[src/rtl/prio_arb_pkg.sv]
// Shared types and helpers for the priority arbiter.
package prio_arb_pkg;

    // IDLE: nothing held. HOLD: an item is presented with out_valid=1.
    typedef enum logic [0:0] {
        IDLE = 1'b0,
        HOLD = 1'b1
    } arb_state_e;

    // Upper bound on channel count; the encoder's casez table is sized for it.
    localparam int unsigned MaxChannels = 16;

    // Width of a channel index, never narrower than one bit.
    function automatic int unsigned idx_width(input int unsigned n);
        return (n > 1) ? $clog2(n) : 1;
    endfunction

endpackage

[src/rtl/prio_enc.sv]
// Rotating priority encoder: finds the first set req bit at or after start,
// wrapping around modulo N. Purely combinational.
module prio_enc
    import prio_arb_pkg::*;
#(
    parameter int unsigned N = 4
) (
    input  logic [N-1:0]              req,
    input  logic [idx_width(N)-1:0]   start,
    output logic [idx_width(N)-1:0]   idx,
    output logic                      found,
    output logic                      multi
);

    localparam int unsigned IdxW = idx_width(N);

    logic [N-1:0]             rot;
    logic [MaxChannels-1:0]   rot_pad;
    logic [3:0]               off;
    logic [4:0]               sum;

    // Rotate so that channel 'start' lands on bit 0, then pick the lowest set bit.
    always_comb begin
        rot     = (req >> start) | (req << (N - 32'(start)));
        rot_pad = 16'(rot);
        off     = 4'd0;
        priority casez (rot_pad)
            16'b???????????????1: off = 4'd0;
            16'b??????????????10: off = 4'd1;
            16'b?????????????100: off = 4'd2;
            16'b????????????1000: off = 4'd3;
            16'b???????????10000: off = 4'd4;
            16'b??????????100000: off = 4'd5;
            16'b?????????1000000: off = 4'd6;
            16'b????????10000000: off = 4'd7;
            16'b???????100000000: off = 4'd8;
            16'b??????1000000000: off = 4'd9;
            16'b?????10000000000: off = 4'd10;
            16'b????100000000000: off = 4'd11;
            16'b???1000000000000: off = 4'd12;
            16'b??10000000000000: off = 4'd13;
            16'b?100000000000000: off = 4'd14;
            16'b1000000000000000: off = 4'd15;
            default:              off = 4'd0;
        endcase
        // Undo the rotation: winner = (start + off) mod N.
        sum = 5'(start) + 5'(off);
        if (sum >= 5'(N)) begin
            sum = sum - 5'(N);
        end
        idx   = sum[IdxW-1:0];
        found = |req;
        // Clearing the lowest set bit leaves something only if two or more were set.
        multi = |(req & (req - N'(1)));
    end

endmodule

[src/rtl/prio_arbiter.sv]
// N-channel arbiter with a one-entry registered output stage.
// Fixed priority (channel 0 highest) by default; define PRIO_ARB_ROUND_ROBIN_EN
// for rotating priority driven by a pointer that moves past each winner.
module prio_arbiter
    import prio_arb_pkg::*;
#(
    parameter int unsigned N     = 4,
    parameter int unsigned WIDTH = 8
) (
    input  logic                      clk,
    input  logic                      rst,
    input  logic [N-1:0]              req,
    input  logic [WIDTH-1:0]          data_in [N],
    input  logic                      out_ready,
    output logic                      out_valid,
    output logic [WIDTH-1:0]          out_data,
    output logic [idx_width(N)-1:0]   out_idx,
    output logic [N-1:0]              grant,
    output logic                      conflict
);

    localparam int unsigned IdxW = idx_width(N);

    arb_state_e        state_q, state_d;
    logic [WIDTH-1:0]  data_q, data_d;
    logic [IdxW-1:0]   idx_q, idx_d;
    logic [IdxW-1:0]   start;
    logic [IdxW-1:0]   win;
    logic              found;
    logic              multi;
    logic              capture;

    prio_enc #(
        .N (N)
    ) u_prio_enc (
        .req   (req),
        .start (start),
        .idx   (win),
        .found (found),
        .multi (multi)
    );

    // A new item is taken when the slot is empty or being emptied this cycle.
    assign capture = !rst && found && ((state_q == IDLE) || out_ready);

`ifdef PRIO_ARB_ROUND_ROBIN_EN
    logic [IdxW-1:0] ptr_q, ptr_d;

    // Search for the next winner starts just past the previous one.
    always_comb begin
        ptr_d = ptr_q;
        if (capture) begin
            ptr_d = (win == IdxW'(N - 1)) ? '0 : win + IdxW'(1);
        end
    end

    // Round-robin pointer register.
    always_ff @(posedge clk) begin
        if (rst) begin
            ptr_q <= '0;
        end else begin
            ptr_q <= ptr_d;
        end
    end

    assign start = ptr_q;
`else
    assign start = '0;
`endif

    // Next state, captured payload and the single-cycle grant/conflict pulses.
    always_comb begin
        state_d  = state_q;
        data_d   = data_q;
        idx_d    = idx_q;
        grant    = '0;
        conflict = 1'b0;
        unique case (state_q)
            IDLE: begin
                if (capture) begin
                    state_d = HOLD;
                end
            end
            HOLD: begin
                if (out_ready) begin
                    state_d = capture ? HOLD : IDLE;
                end
            end
            default: state_d = IDLE;
        endcase
        if (capture) begin
            data_d     = data_in[win];
            idx_d      = win;
            grant[win] = 1'b1;
            conflict   = multi;
        end
    end

    // State and output registers; reset drops any held item.
    always_ff @(posedge clk) begin
        if (rst) begin
            state_q <= IDLE;
            data_q  <= '0;
            idx_q   <= '0;
        end else begin
            state_q <= state_d;
            data_q  <= data_d;
            idx_q   <= idx_d;
        end
    end

    assign out_valid = (state_q == HOLD);
    assign out_data  = data_q;
    assign out_idx   = idx_q;

endmodule

[config.mk]
export PLATFORM = asap7
export DESIGN_NAME = prio_arbiter
export DESIGN_NICKNAME = d
export VERILOG_FILES = /design/src/rtl/prio_arb_pkg.sv /design/src/rtl/prio_enc.sv /design/src/rtl/prio_arbiter.sv
export SDC_FILE = /design/constraint.sdc
export NUM_CORES = 1
export LEC_CHECK = 0
export ABC_AREA = 1
export BUFFER_PORTS_ARGS = -buffer_cell BUFx2_ASAP7_75t_R
export CAP_MARGIN = 30
export CORE_MARGIN = 1
export CORE_UTILIZATION = 35
export CORNER = WC
export CTS_CLUSTER_DIAMETER = 20
export DETAILED_ROUTE_END_ITERATION = 8
export PLACE_DENSITY = 0.68
export SLEW_MARGIN = 15
export SYNTH_ARGS = -nofsm -noshare
export SYNTH_HDL_FRONTEND = slang
export SYNTH_SLANG_ARGS = --single-unit
[constraint.sdc]
# times in ps, capacitances in fF
create_clock -name clk -period 340 [get_ports clk]
set_input_delay 17 -clock clk [delete_from_list [all_inputs] [get_ports clk]]
set_output_delay 17 -clock clk [all_outputs]
set_load 5 [all_outputs]
=== Yosys cells after proc, flatten, opt, wreduce, memory -nomap -nowiden ===
Cells that the tools add are included.

* Bits in registers: 11
* Word-level logic and storage cells: 34
* Input port bits: 39
* Bits in writable memories: 0
* Bits in latches: 0
* Memories: 0
* Bits in read-only memories: 0
* Output and inout port bits: 16

* Multipliers: 0
* Mux-type cells: 12
* Eq/ne operators: 3
* Reductions and logical operators: 7
* Shift operators: 0
* $lt $le $gt $ge: 4
* Add/subtract/negate cells: 2
* Bitwise logic cells: 3
* Div/mod/pow operators: 0

{| class="wikitable"
|+ Operator list
! cell !! count
|-
| binary-select mux 8 bit (select 2 bit) || 1
|-
| two-way mux 8 bit || 2
|-
| OR reduction 4 bit || 2
|-
| case mux 2 bit (3 select lines) || 1
|-
| AND 4 bit || 1
|-
| equality test 4 bit, second input constant || 1
|-
| two-way mux 1 bit || 4
|-
| two-way mux 4 bit || 1
|-
| subtractor 4 x 1 -> 4 bit, second input constant || 1
|-
| equality test 3 bit, second input constant || 1
|-
| >= comparator 2 x 3 -> 1 bit, second input constant || 1
|-
| >= comparator 3 bit, second input constant || 1
|-
| logical AND 1 bit || 3
|-
| less-than comparator 2 x 3 -> 1 bit, second input constant || 1
|-
| inverter 2 -> 3 bit || 1
|-
| demux 1 bit (select 2 bit) || 1
|-
| equality test 2 bit, second input constant || 1
|-
| >= comparator 2 x 1 -> 1 bit, second input constant || 1
|-
| two-way mux 2 bit || 1
|-
| case mux 1 bit (2 select lines) || 1
|-
| subtractor 2 x 1 -> 2 bit, second input constant || 1
|-
| zero test 1 bit || 1
|-
| logical OR 1 bit || 1
|-
| inverter 1 bit || 1
|}

=== Logic depth before layout (Yosys ltp) ===
Gate-level depths: netlist of the first run.

* Depth after elaboration: 9
* Depth in mapped cells: 8
* Mapped depth without buffers: 7

=== Cells and area by module ===
From an unflattened synthesis of the first run, not the netlist that was laid out.

* Cell total of the unflattened synthesis: 179
* Area, all modules: 19.931 µm²

{| class="wikitable"
|+ By module, submodules not included
! module !! times used !! area each (µm²) !! cells each !! sequential area each (µm²)
|-
| prio_arbiter || 1 || 13.720 || 117 || 3.208
|-
| prio_enc || 1 || 6.211 || 62 || 0.000
|}

=== Least setup slack after synthesis of the first run ===
OpenSTA, ideal clock, no wires.

* Path type: register to register
* Start: reg state_q, in the netlist out_valid
* End: reg data_q[1], in the netlist out_data[1]
* Clock period less this slack: 318.7 ps
* Data required time: 310.0 ps
* Arrival: 288.7 ps
* Path buffers: 1
* Setup time: 30.0 ps
* Slack: 21.3 ps
* Stages on the path, launching flop included: 8
* Cells stage by stage: DFFHQNx1 > NOR2x2 > NOR2x2 > NAND2x2 > INVx4 > BUFx12f > OR3x1 > OAI21x1

* Word-level cells in the longest chain between the ends: 3

{| class="wikitable"
|+ RTL lines
! what !! line !! source
|-
| from (decl) || prio_arbiter.sv:24 || <nowiki>arb_state_e state_q, state_d;</nowiki>
|-
| from (signal assigned) || prio_arbiter.sv:106 || <nowiki>state_q <= state_d;</nowiki>
|-
| inverter 1 bit || prio_arbiter.sv:44 || <nowiki>assign capture = !rst && found && ((state_q == IDLE) || out_ready);</nowiki>
|-
| logical OR 1 bit || prio_arbiter.sv:44 ||
|-
| logical AND 1 bit || prio_arbiter.sv:44 ||
|-
| to (signal assigned) || prio_arbiter.sv:107 || <nowiki>data_q <= data_d;</nowiki>
|-
| to (decl) || prio_arbiter.sv:25 || <nowiki>logic [WIDTH-1:0] data_q, data_d;</nowiki>
|}

No other way between the ends.
A chain may end at the register's enable or synchronous reset.

=== Final worst setup path of the first run ===
* Start: reg state_q, in the netlist out_valid
* End: out grant[1]

* Word-level cells in the longest chain between the ends: 4

{| class="wikitable"
|+ RTL lines
! what !! line !! source
|-
| inverter 1 bit || prio_arbiter.sv:44 ||
|-
| logical OR 1 bit || prio_arbiter.sv:44 ||
|-
| logical AND 1 bit || prio_arbiter.sv:44 ||
|-
| two-way mux 4 bit || prio_arbiter.sv:91 || <nowiki>if (capture) begin</nowiki>
|-
| to (decl) || prio_arbiter.sv:18 || <nowiki>output logic [N-1:0] grant,</nowiki>
|}

No other way between the ends.

==> summary.txt, run 1 <==
Status: completed
FF+latch count, synth: 11
Average routed wire per standard cell: 1.296 um
Hold path start: out_ready
I/O pins: 55
Final Setup Violations: 0
Peak supply drop: 1.511 mV
Max Slew Vio Count: 0
Final core utilization: 50.42%
WS Path Type: reg -> out
Initial DRT Pass Iterations: 4
Hold path endpoint: out_valid
Largest net degree at the start of global routing: 21
Vias in the first global route: 1279
Share of cells above drive strength 1: 48.97%
Top-area cell type share of the netlist area: 21.98%
Core Area: 39.91 sq um
Num Clock Sinks: 11
GR Util All Layers: 5.643%
Setup TNS: 0 ps
Die ar.: 71.52 sq um
Layout Cells excl Fill: 240
Total gr overflow: 0
Pwr Density: 4835 mW/mm^2
Clock-pin slew on the worst setup and hold paths: 34 ps
Clock period minus worst slack: 330.5 ps
Hold depth: 3
Final design instance area without fill: 20.12 sq um
Commonest non-fill, non-tap cells in the layout: BUFx2, INVx1, NAND2x1
Fin crit share: 97.20%
Hold Crit Class: in -> reg
Syn. warnings: 1
Cell Area, Synth: 14.60 sq um
DRT iter0 DRCs: 4
First-pass GRT wire length: 498 um
F_max: 3026 MHz
Post-DP HPWL: 259.1 um
H-tree depth: 1
Post-Route WL: 311 um
Sequential Power Share: 36.2%
CP max FO: 5
Worst slew pin tran: 80.29 ps
Leakage: 0.2316 uW
Reg2reg path depth: 7
WP data required: 323 ps
Clock Path Buffers: 2
Std-Cell Rows: 23
CTS Root Cell: BUFx2
Gp weighted congestion: 0.5180
Combinational share of power: 44.0%
Final net count: 234
PortBufs: 54
Starting density of the core: 36.57%
Worst Path Arrival: 313 ps
Die H: 8.457 um
Sw Pwr: 35.22 uW
Max-cap viol count: 0
Critical path capture point type: output pin
Filler cells: 229
CTS tree: built
Clock skew: 4.526 ps
Post-DP Area: 19.26 sq um
Syn avg cell area: 0.1089 sq um
TritonCTS buffer count: 3
Largest cells by area after synthesis: DFFHQNx1, OAI21x1, NAND2x1, AOI21x1, INVx1
# DRC: 0
Internal Power: 61.82 uW
Mapped Cells: 134
Slew margin rel.: 74.91%
Total power: 97.28 uW
Worst skew pair latency: 59 ps
Vias per cell: 5.100
Flop-to-flop setup slack: 14 ps
Syn_nets: 173
Synth unique cells: 22
Seq/Total Area, Yosys: 21.98%
Fin. Hold Viols: 0
Clk network pwr share: 19.8%
Worst r2r src: out_valid
DR vias: 1224
Post-synth top area cell: DFFHQNx1
Synthesis-to-layout area growth: 37.86%
Reg2reg end: out_data[5]
Placed cells: 231
Net switching fraction of the power: 36.21%
Worst Setup Start Kind: flip-flop
RSZ-0062 raised after global routing: yes
Final ANT Viol Nets: 0
Antenna Cells: 0
Commonest non-fill, non-tap cell in the layout: BUFx2
Die Wd: 8.457 um
-- timing repair --
item	CTS	global route
resized for setup	4	3
setup buffers	1	3
hold endpoints to repair	2	0
endpoints found under the setup margin	4	5
pin swaps	0	2
hold buffers	1	0
-- flip-flops by register name, summed over array words and instances (netlist names) --
signal     flops
out_valid      1
out_idx        2
out_data       8
-- area by class of cell --
cell class | count | area, sq um | share of cell area [%]
Clock buffer | 4 | 0.2916 | 1.449
Sequential cell | 11 | 3.208 | 15.94
Tap cell | 46 | 1.341 | 6.667
Timing Repair Buffer | 62 | 4.782 | 23.77
Multi-Input combinational cell | 90 | 9.229 | 45.87
Inverter | 27 | 1.268 | 6.304
-- metrics by stage --
stage / setup slack [ps] / hold slack (ps)
2_1_floorplan: 21.26 / 32.31
3_3_place_gp: 29.50 / 67.68
3_5_place_dp: 26.79 / 68.68
4_1_cts: 1.696 / 7.360
5_1_grt: -1.042 / 10.12
6_report: 9.537 / 11.74
-- cell families after synthesis --
| family | after synthesis | synth area share (%) |
|---|---|---|
| AND/OR/NAND/NOR | 60 | 39.76 |
| AO/OA/AOI/OAI | 30 | 23.48 |
| buffers and inverters | 33 | 14.79 |
| flip-flops | 11 | 21.98 |
-- metal layers --
layer	track usage (%)	wire [um]
M4	2.101	29
M7	0	0
M5	4.537	37
M3	10.65	138
M2	10.68	106
M6	0	0
-- Yosys cell counts --
cell type,count
INVx1,24
NAND2x1,17
OAI21x1,16
DFFHQNx1,11
AND2x2,9
AND3x1,9
AOI21x1,9
OR2x2,7
NOR2x2,5
OR3x1,5
NOR2x1,4
BUFx2,3
AO21x1,2
BUFx12f,2
NAND2x2,2
NAND3x1,2
OA211x2,2
BUFx6f,1
INVx2,1
INVx3,1
INVx4,1
OA21x2,1
-- power by group through the flow --
stage / logic, uW / clock network (uW) / registers (uW)
floorplan: 30.5 / 0 / 36.1
global route: 44.9 / 20.5 / 35.3
finish: 42.8 / 19.2 / 35.2
detailed placement: 41.5 / 0 / 36.3
global placement: 41.6 / 0 / 36.3
CTS: 42.1 / 19.4 / 35.2
-- how the worst max path moves through the flow --
stage                              to  cells after the start       from
final                        grant[1]                      5  out_valid
after CTS                    grant[2]                      5  out_valid
after floorplan           out_data[1]                      7  out_valid
after global placement    out_data[2]                      7  out_valid
after detailed placement  out_data[2]                      7  out_valid
after global routing         grant[1]                      5  out_valid
-- critical path, cell delays in order, from the launching register on --
cell and delay [ps]:
DFFHQNx1 96, NOR2x2 29, NOR2x2 25, BUFx6f 32, AND3x1 35, BUFx3 36
No activity file was read; power rests on OpenSTA's default activity.
==> inputs of run 2 (changes only) <==
--- a/config.mk
+++ b/config.mk
@@ -5,7 +5,6 @@
 export SDC_FILE = /design/constraint.sdc
 export NUM_CORES = 1
 export LEC_CHECK = 0
-export ABC_AREA = 1
 export BUFFER_PORTS_ARGS = -buffer_cell BUFx2_ASAP7_75t_R
 export CAP_MARGIN = 30
 export CORE_MARGIN = 1
@@ -13,7 +12,7 @@
 export CORNER = WC
 export CTS_CLUSTER_DIAMETER = 20
 export DETAILED_ROUTE_END_ITERATION = 8
-export PLACE_DENSITY = 0.68
+export PLACE_DENSITY = 0.72
 export SLEW_MARGIN = 15
 export SYNTH_ARGS = -nofsm -noshare
 export SYNTH_HDL_FRONTEND = slang
==> run 2 against run 1 <==
Net effect:
- core utilization is 3.3 points higher
- cell area fell by 18%
- non-clock buffer count unchanged
- synthesized cell count decreased by 27%
- via count down 9.5%
- setup slack worse by 1.5 ps
- global-route usage rose by 0.79 points
- wire length shrank 2.9%
- clock power about the same
- maximum frequency decreased by 0.47%
- combinational power shrank 13%
==> summary.txt, run 2 <==
First-pass GRT wire length: 489 um (was 498 um)
Synth unique cells: 22 (unchanged)
Final ANT Viol Nets: 0 (unchanged)
Crit path max-delay family: flip-flops (unchanged)
Final Setup Violations: 0 (unchanged)
Sw Pwr: 29.34 uW (was 35.22 uW)
Largest cells by area after synthesis: DFFHQNx1, AO21x1, OA33x2, BUFx3, AO32x1 (was DFFHQNx1, OAI21x1, NAND2x1, AOI21x1, INVx1)
Max Slew Vio Count: 0 (unchanged)
Post-synth top area cell: DFFHQNx1 (unchanged)
Syn avg cell area: 0.1162 sq um (was 0.1089 sq um)
Clock skew: 4.140 ps (was 4.526 ps)
Commonest non-fill, non-tap cells in the layout: BUFx2, INVx1, AO21x1, DFFHQNx1 (was BUFx2, INVx1, NAND2x1)
Fin. Hold Viols: 0 (unchanged)
Final net count: 191 (was 234)
Die ar.: 59.34 sq um (was 71.52 sq um)
Syn. warnings: 1 (unchanged)
CTS Root Cell: BUFx2 (unchanged)
Gr busiest metal: M2 (unchanged)
Post-DP HPWL: 258.5 um (was 259.1 um)
PortBufs: 54 (unchanged)
Vias per cell: 5.801 (was 5.100)
Top cells by count, synth: INVx1, AO21x1, DFFHQNx1, BUFx3 (was INVx1, NAND2x1, OAI21x1, DFFHQNx1)
Max-cap viol count: 0 (unchanged)
WS Path Type: reg -> out (unchanged)
Commonest non-fill, non-tap cell in the layout: BUFx2 (unchanged)
Max reg flops: 8 (unchanged)
DRT iter0 DRCs: 24 (was 4)
CP max stage cell: DFFHQNx1 (unchanged)
Dpl ws: 16.48 ps (was 26.79 ps)
Dominant synthesized flop cell: DFFHQNx1 (unchanged)
Routing usage on M2: 13.02% (was 10.68%)
CP startpoint: out_valid (unchanged)
Post-route setup slack: 7.992 ps (was 9.537 ps)
Synth async-reset ratio: 0% (unchanged)
Synthesis-to-layout area growth: 44.56% (was 37.86%)
I/O pins: 55 (unchanged)
Worst r2r src: out_valid (unchanged)
Core Area: 30.62 sq um (was 39.91 sq um)
WP data required: 323 ps (about the same)
Worst slew pin tran: 82.63 ps (was 80.29 ps)
Slowest stage delay, CP: 87 ps (was 96 ps)
Cell Area, Synth: 11.39 sq um (was 14.60 sq um)
Worst Path Buf+Inv: 1 (was 2)
Clock Path Buffers: 2 (unchanged)
DR vias: 1108 (was 1224)
Syn_nets: 137 (was 173)
FF+latch count, synth: 11 (unchanged)
Total gr overflow: 0 (unchanged)
# hold bufs at CTS: 0 (was 1)
Top-area cell type share of the netlist area: 28.17% (was 21.98%)
Largest net degree at the start of global routing: 13 (was 21)
Most common cell in the netlist: INVx1 (unchanged)
Num Clock Sinks: 11 (unchanged)
Leakage: 0.1907 uW (was 0.2316 uW)
Gp weighted congestion: 0.5138 (was 0.5180)
TritonCTS buffer count: 3 (unchanged)
Mapped Cells: 98 (was 134)
Clock period minus worst slack: 332.0 ps (was 330.5 ps)
Global-route M4 utilization: 4.523% (was 2.101%)
Fin crit share: 97.65% (was 97.20%)
H-tree depth: 1 (unchanged)
Share of cells above drive strength 1: 62.25% (was 48.97%)
Status: completed (unchanged)
Antenna Cells: 0 (unchanged)
Worst-path cell chain: NOR2x1, NOR2x2, OA211x2, BUFx6f (was NOR2x2, NOR2x2, BUFx6f, AND3x1, BUFx3)
Vias in the first global route: 1121 (was 1279)
# DRC: 0 (unchanged)
Critical path capture point type: output pin (unchanged)
Setup TNS: 0 ps (unchanged)
Hold path start: rst (was out_ready)
CP max FO: 7 (was 5)
F_max: 3012 MHz (was 3026 MHz)
Internal Power: 61.53 uW (was 61.82 uW)
Clk network pwr share: 20.9% (was 19.8%)
Std-Cell Rows: 20 (was 23)
Seq/Total Area, Yosys: 28.17% (was 21.98%)
Peak supply drop: 2.856 mV (was 1.511 mV)
CTS tree: built (unchanged)
Hold Crit Class: in -> reg (unchanged)
Worst Setup Start Kind: flip-flop (unchanged)
GR Util All Layers: 6.433% (was 5.643%)
Net switching fraction of the power: 32.22% (was 36.21%)
Slew margin rel.: 74.18% (was 74.91%)
Average routed wire per standard cell: 1.581 um (was 1.296 um)
Combinational share of power: 40.8% (was 44.0%)
Clock-pin slew on the worst setup and hold paths: 32 ps (was 34 ps)
Final core utilization: 53.76% (was 50.42%)
Initial DRT Pass Iterations: 3 (was 4)
Pwr Density: 5532 mW/mm^2 (was 4835 mW/mm^2)
Die H: 7.703 um (was 8.457 um)
Sequential Power Share: 38.3% (was 36.2%)
RSZ-0062 raised after global routing: yes (unchanged)
Starting density of the core: 37.19% (was 36.57%)
Worst skew pair latency: 59 ps (about the same)
Post-Route WL: 302 um (was 311 um)
Grt M3 use: 12.14% (was 10.65%)
Worst Path Arrival: 315 ps (was 313 ps)
Die Wd: 7.703 um (was 8.457 um)
-- run 2: worst paths after layout --
| check | endpoint | slack, ps | cells past startpoint |
|---|---|---|---|
| max | conflict | 8 | 4 |
| min | out_valid | 2 | 3 |
| max reg2reg | out_idx[1] | 13 | 6 |
| min reg2reg | out_idx[0] | 95 | 2 |
-- run 2: logic make-up (layout without fill, tap and decap cells) --
logic type             count (synthesis)  after routing  synth area share [%]
DFF                                   11             11                 28.17
AOI/OAI and AO/OA                     36             36                 36.88
buffers and inverters                 27             80                 15.88
and+or+nand+nor                       24             24                 19.08
-- run 2: tightest hold or removal path, delay by kind of cell --
kind	cells	cell delay (ps)
AOI/OAI and AO/OA	1	25
buffers and inverters	2	42
-- run 2: cell type report --
cell class | count | area (sq um)
Inverter | 14 | 0.6707
Timing Repair Buffer | 62 | 4.695
Clock buffer | 4 | 0.2916
Tap cell | 40 | 1.166
Sequential cell | 11 | 3.208
Multi-Input combinational cell | 60 | 6.430
Fill cell | 192 | 14.16
-- run 2: layer usage --
metal / up-vias / wire [um]
M7: - / 0
M6: 0 / 0
M5: 0 / 14
M4: 18 / 40
M3: 80 / 131
M2: 553 / 115
M1: 457 / -
-- run 2: power groups by stage --
stage / clock [uW] / combinational (uW) / sequential [uW]
floorplan: 0 / 26.8 / 35.9
global placement: 0 / 35.1 / 35.9
detailed placement: 0 / 35.4 / 35.9
CTS: 19.1 / 36.8 / 34.9
global route: 20.0 / 38.7 / 35.0
finish: 19.1 / 37.1 / 34.9
-- run 2: through the flow --
step,std cells,area (sq um),total power [uW],hold WS [ps]
after detailed placement,182,15.57,71.35,67.26
after floorplan,98,11.39,62.70,31.04
final,191,16.46,91.06,1.992
after CTS,190,16.30,90.72,1.435
after global placement,182,15.57,71.01,65.56
after global routing,191,16.46,93.70,3.725
-- run 2: what timing repair did --
action | CTS | global route
gates cloned | 0 | 0
resized for setup | 2 | 4
setup buffers | 4 | 1
pin swaps | 2 | 2
setup endpoints to repair | 5 | 3
==> inputs of run 3 (changes only) <==
--- a/config.mk
+++ b/config.mk
@@ -8,11 +8,11 @@
 export BUFFER_PORTS_ARGS = -buffer_cell BUFx2_ASAP7_75t_R
 export CAP_MARGIN = 30
 export CORE_MARGIN = 1
-export CORE_UTILIZATION = 35
+export CORE_UTILIZATION = 30
 export CORNER = WC
 export CTS_CLUSTER_DIAMETER = 20
 export DETAILED_ROUTE_END_ITERATION = 8
-export PLACE_DENSITY = 0.72
+export PLACE_DENSITY = 0.6
 export SLEW_MARGIN = 15
 export SYNTH_ARGS = -nofsm -noshare
 export SYNTH_HDL_FRONTEND = slang
==> run 3 against run 2 <==
Net effect:
- cell area is 0.62% lower
- worst hold slack better by 2.3 ps
- total power is 1.1% lower
- clock power hardly changed
- maximum frequency is 1.1% lower
- clock skew is 0.91 ps lower
==> summary.txt, run 3 (same netlist as run 2, synthesis figures left out) <==
Pwr Density: 5507 mW/mm^2 (was 5532 mW/mm^2)
Clock Path Buffers: 2 (unchanged)
H-tree depth: 1 (unchanged)
Starting density of the core: 31.42% (was 37.19%)
Fin. Hold Viols: 0 (unchanged)
Combinational share of power: 40.1% (was 40.8%)
Critical path capture point type: output pin (unchanged)
Sw Pwr: 28.89 uW (was 29.34 uW)
Hold Crit Class: in -> reg (unchanged)
Die ar.: 66.59 sq um (was 59.34 sq um)
CP max FO: 5 (was 7)
Core Area: 36.25 sq um (was 30.62 sq um)
Worst Path Arrival: 319 ps (was 315 ps)
Total power: 90.08 uW (was 91.06 uW)
Initial DRT Pass Iterations: 2 (was 3)
Post-DP HPWL: 254.9 um (was 258.5 um)
Placed cells: 186 (was 182)
Post-Route WL: 296 um (was 302 um)
Net switching fraction of the power: 32.07% (was 32.22%)
Synthesis-to-layout area growth: 43.66% (was 44.56%)
Status: completed (unchanged)
Worst slew pin tran: 88.57 ps (was 82.63 ps)
Leakage: 0.1874 uW (was 0.1907 uW)
Clk network pwr share: 21.1% (was 20.9%)
Routed length on M4: 42 um (was 40 um)
# DRC: 0 (unchanged)
CTS tree: built (unchanged)
Max-cap viol count: 0 (unchanged)
Average routed wire per standard cell: 1.534 um (was 1.581 um)
Routed wl M3: 122 um (was 131 um)
GR Util All Layers: 5.539% (was 6.433%)
Fin crit share: 98.70% (was 97.65%)
Internal Power: 61.00 uW (was 61.53 uW)
Final ANT Viol Nets: 0 (unchanged)
Antenna Cells: 0 (unchanged)
Peak supply drop: 1.328 mV (was 2.856 mV)
Die H: 8.160 um (was 7.703 um)
Clock skew: 3.226 ps (was 4.140 ps)
First-pass GRT wire length: 469 um (was 489 um)
Worst Setup Start Kind: flip-flop (unchanged)
WP data required: 323 ps (about the same)
F_max: 2980 MHz (was 3012 MHz)
Worst skew pair latency: 58 ps (was 59 ps)
Share of cells above drive strength 1: 61.74% (was 62.25%)
RSZ-0062 raised after global routing: yes (unchanged)
CTS Root Cell: BUFx2 (unchanged)
Max Slew Vio Count: 0 (unchanged)
Slew margin rel.: 72.32% (was 74.18%)
Final net count: 189 (was 191)
# hold bufs at CTS: 0 (unchanged)
Layout Cells excl Fill: 193 (was 191)
Std-Cell Rows: 22 (was 20)
Vias per cell: 5.715 (was 5.801)
Vias in the first global route: 1128 (was 1121)
Commonest non-fill, non-tap cell in the layout: BUFx2 (unchanged)
Gp weighted congestion: 0.5034 (was 0.5138)
Top Layer Used: M5 (unchanged)
Die Wd: 8.160 um (was 7.703 um)
DRT iter0 DRCs: 6 (was 24)
Commonest non-fill, non-tap cells in the layout: BUFx2, INVx1, AO21x1, DFFHQNx1, BUFx3 (was BUFx2, INVx1, AO21x1, DFFHQNx1)
Filler cells: 216 (was 192)
Sequential Power Share: 38.7% (was 38.3%)
M2 wire length: 112 um (was 115 um)
DR vias: 1103 (was 1108)
WS Path Type: reg -> out (unchanged)
Clock period minus worst slack: 335.6 ps (was 332.0 ps)
I/O pins: 55 (unchanged)
Final Setup Violations: 0 (unchanged)
Num Clock Sinks: 11 (unchanged)
Largest net degree at the start of global routing: 14 (was 13)
Total gr overflow: 0 (unchanged)
Max reg flops: 8 (unchanged)
PortBufs: 54 (unchanged)
Clock-pin slew on the worst setup and hold paths: 31 ps (was 32 ps)
TritonCTS buffer count: 3 (unchanged)
run 3: changes by cell type in the layout (fill, tap and decap cells not counted), sizes merged:
cell	before	now
BUF	66	64
run 3: worst max-delay path: stages (launching register included):
cell and delay [ps]:
DFFHQNx1 88, NOR2x1 35, NOR2x2 27, BUFx3 31, AND4x1 41, BUFx3 37
run 3: what timing repair did:
item / in CTS / in global routing
pin swaps: 2 / 3
setup buffers: 3 / 0
setup endpoints to repair: 4 / 5
gates resized for setup: 5 / 2
run 3: power groups by stage:
| stage | Sequential (uW) | Clock, uW | Combinational, uW |
|---|---|---|---|
| 4_1_cts | 34.9 | 19.1 | 36.4 |
| 2_1_floorplan | 35.9 | 0 | 26.8 |
| 6_report | 34.9 | 19.0 | 36.2 |
| 3_3_place_gp | 35.9 | 0 | 35.2 |
| 5_1_grt | 35.0 | 20.3 | 37.8 |
| 3_5_place_dp | 35.9 | 0 | 35.3 |
run 3: cell type report:
type	instances	area, sq um	area share [%]
Clock buffer	4	0.2916	1.783
Timing Repair Buffer	60	4.476	27.36
Inverter	14	0.6707	4.100
Multi-Input combinational cell	60	6.430	39.30
Tap cell	44	1.283	7.843
Sequential cell	11	3.208	19.61
run 3: metal layers:
metal,vias to the layer above,global-route usage [%]
M7,-,0
M6,0,0
M5,0,2.209
M4,20,4.025
M3,84,10.26
M2,546,10.89
M1,453,-
run 3: path summary, 6_finish.rpt:
check,to,cells past startpoint,from,slack [ps]
max reg2reg,out_idx[1],6,out_valid,21
min,out_valid,3,rst,4
max,grant[3],5,out_valid,4
min reg2reg,out_idx[0],2,out_idx[0],95
run 3: stage by stage:
stage,setup TNS [ps],instance area [sq um],setup slack [ps],hold slack (ps),util (%)
CTS,0,16.33,2.070,2.843,45.05
global route,-13.77,16.36,-7.248,5.136,45.13
global placement,0,15.69,38.79,66.28,43.28
floorplan,0,11.39,36.34,31.04,-
finish,0,16.36,4.421,4.339,45.13
detailed placement,0,15.69,31.83,67.11,43.28
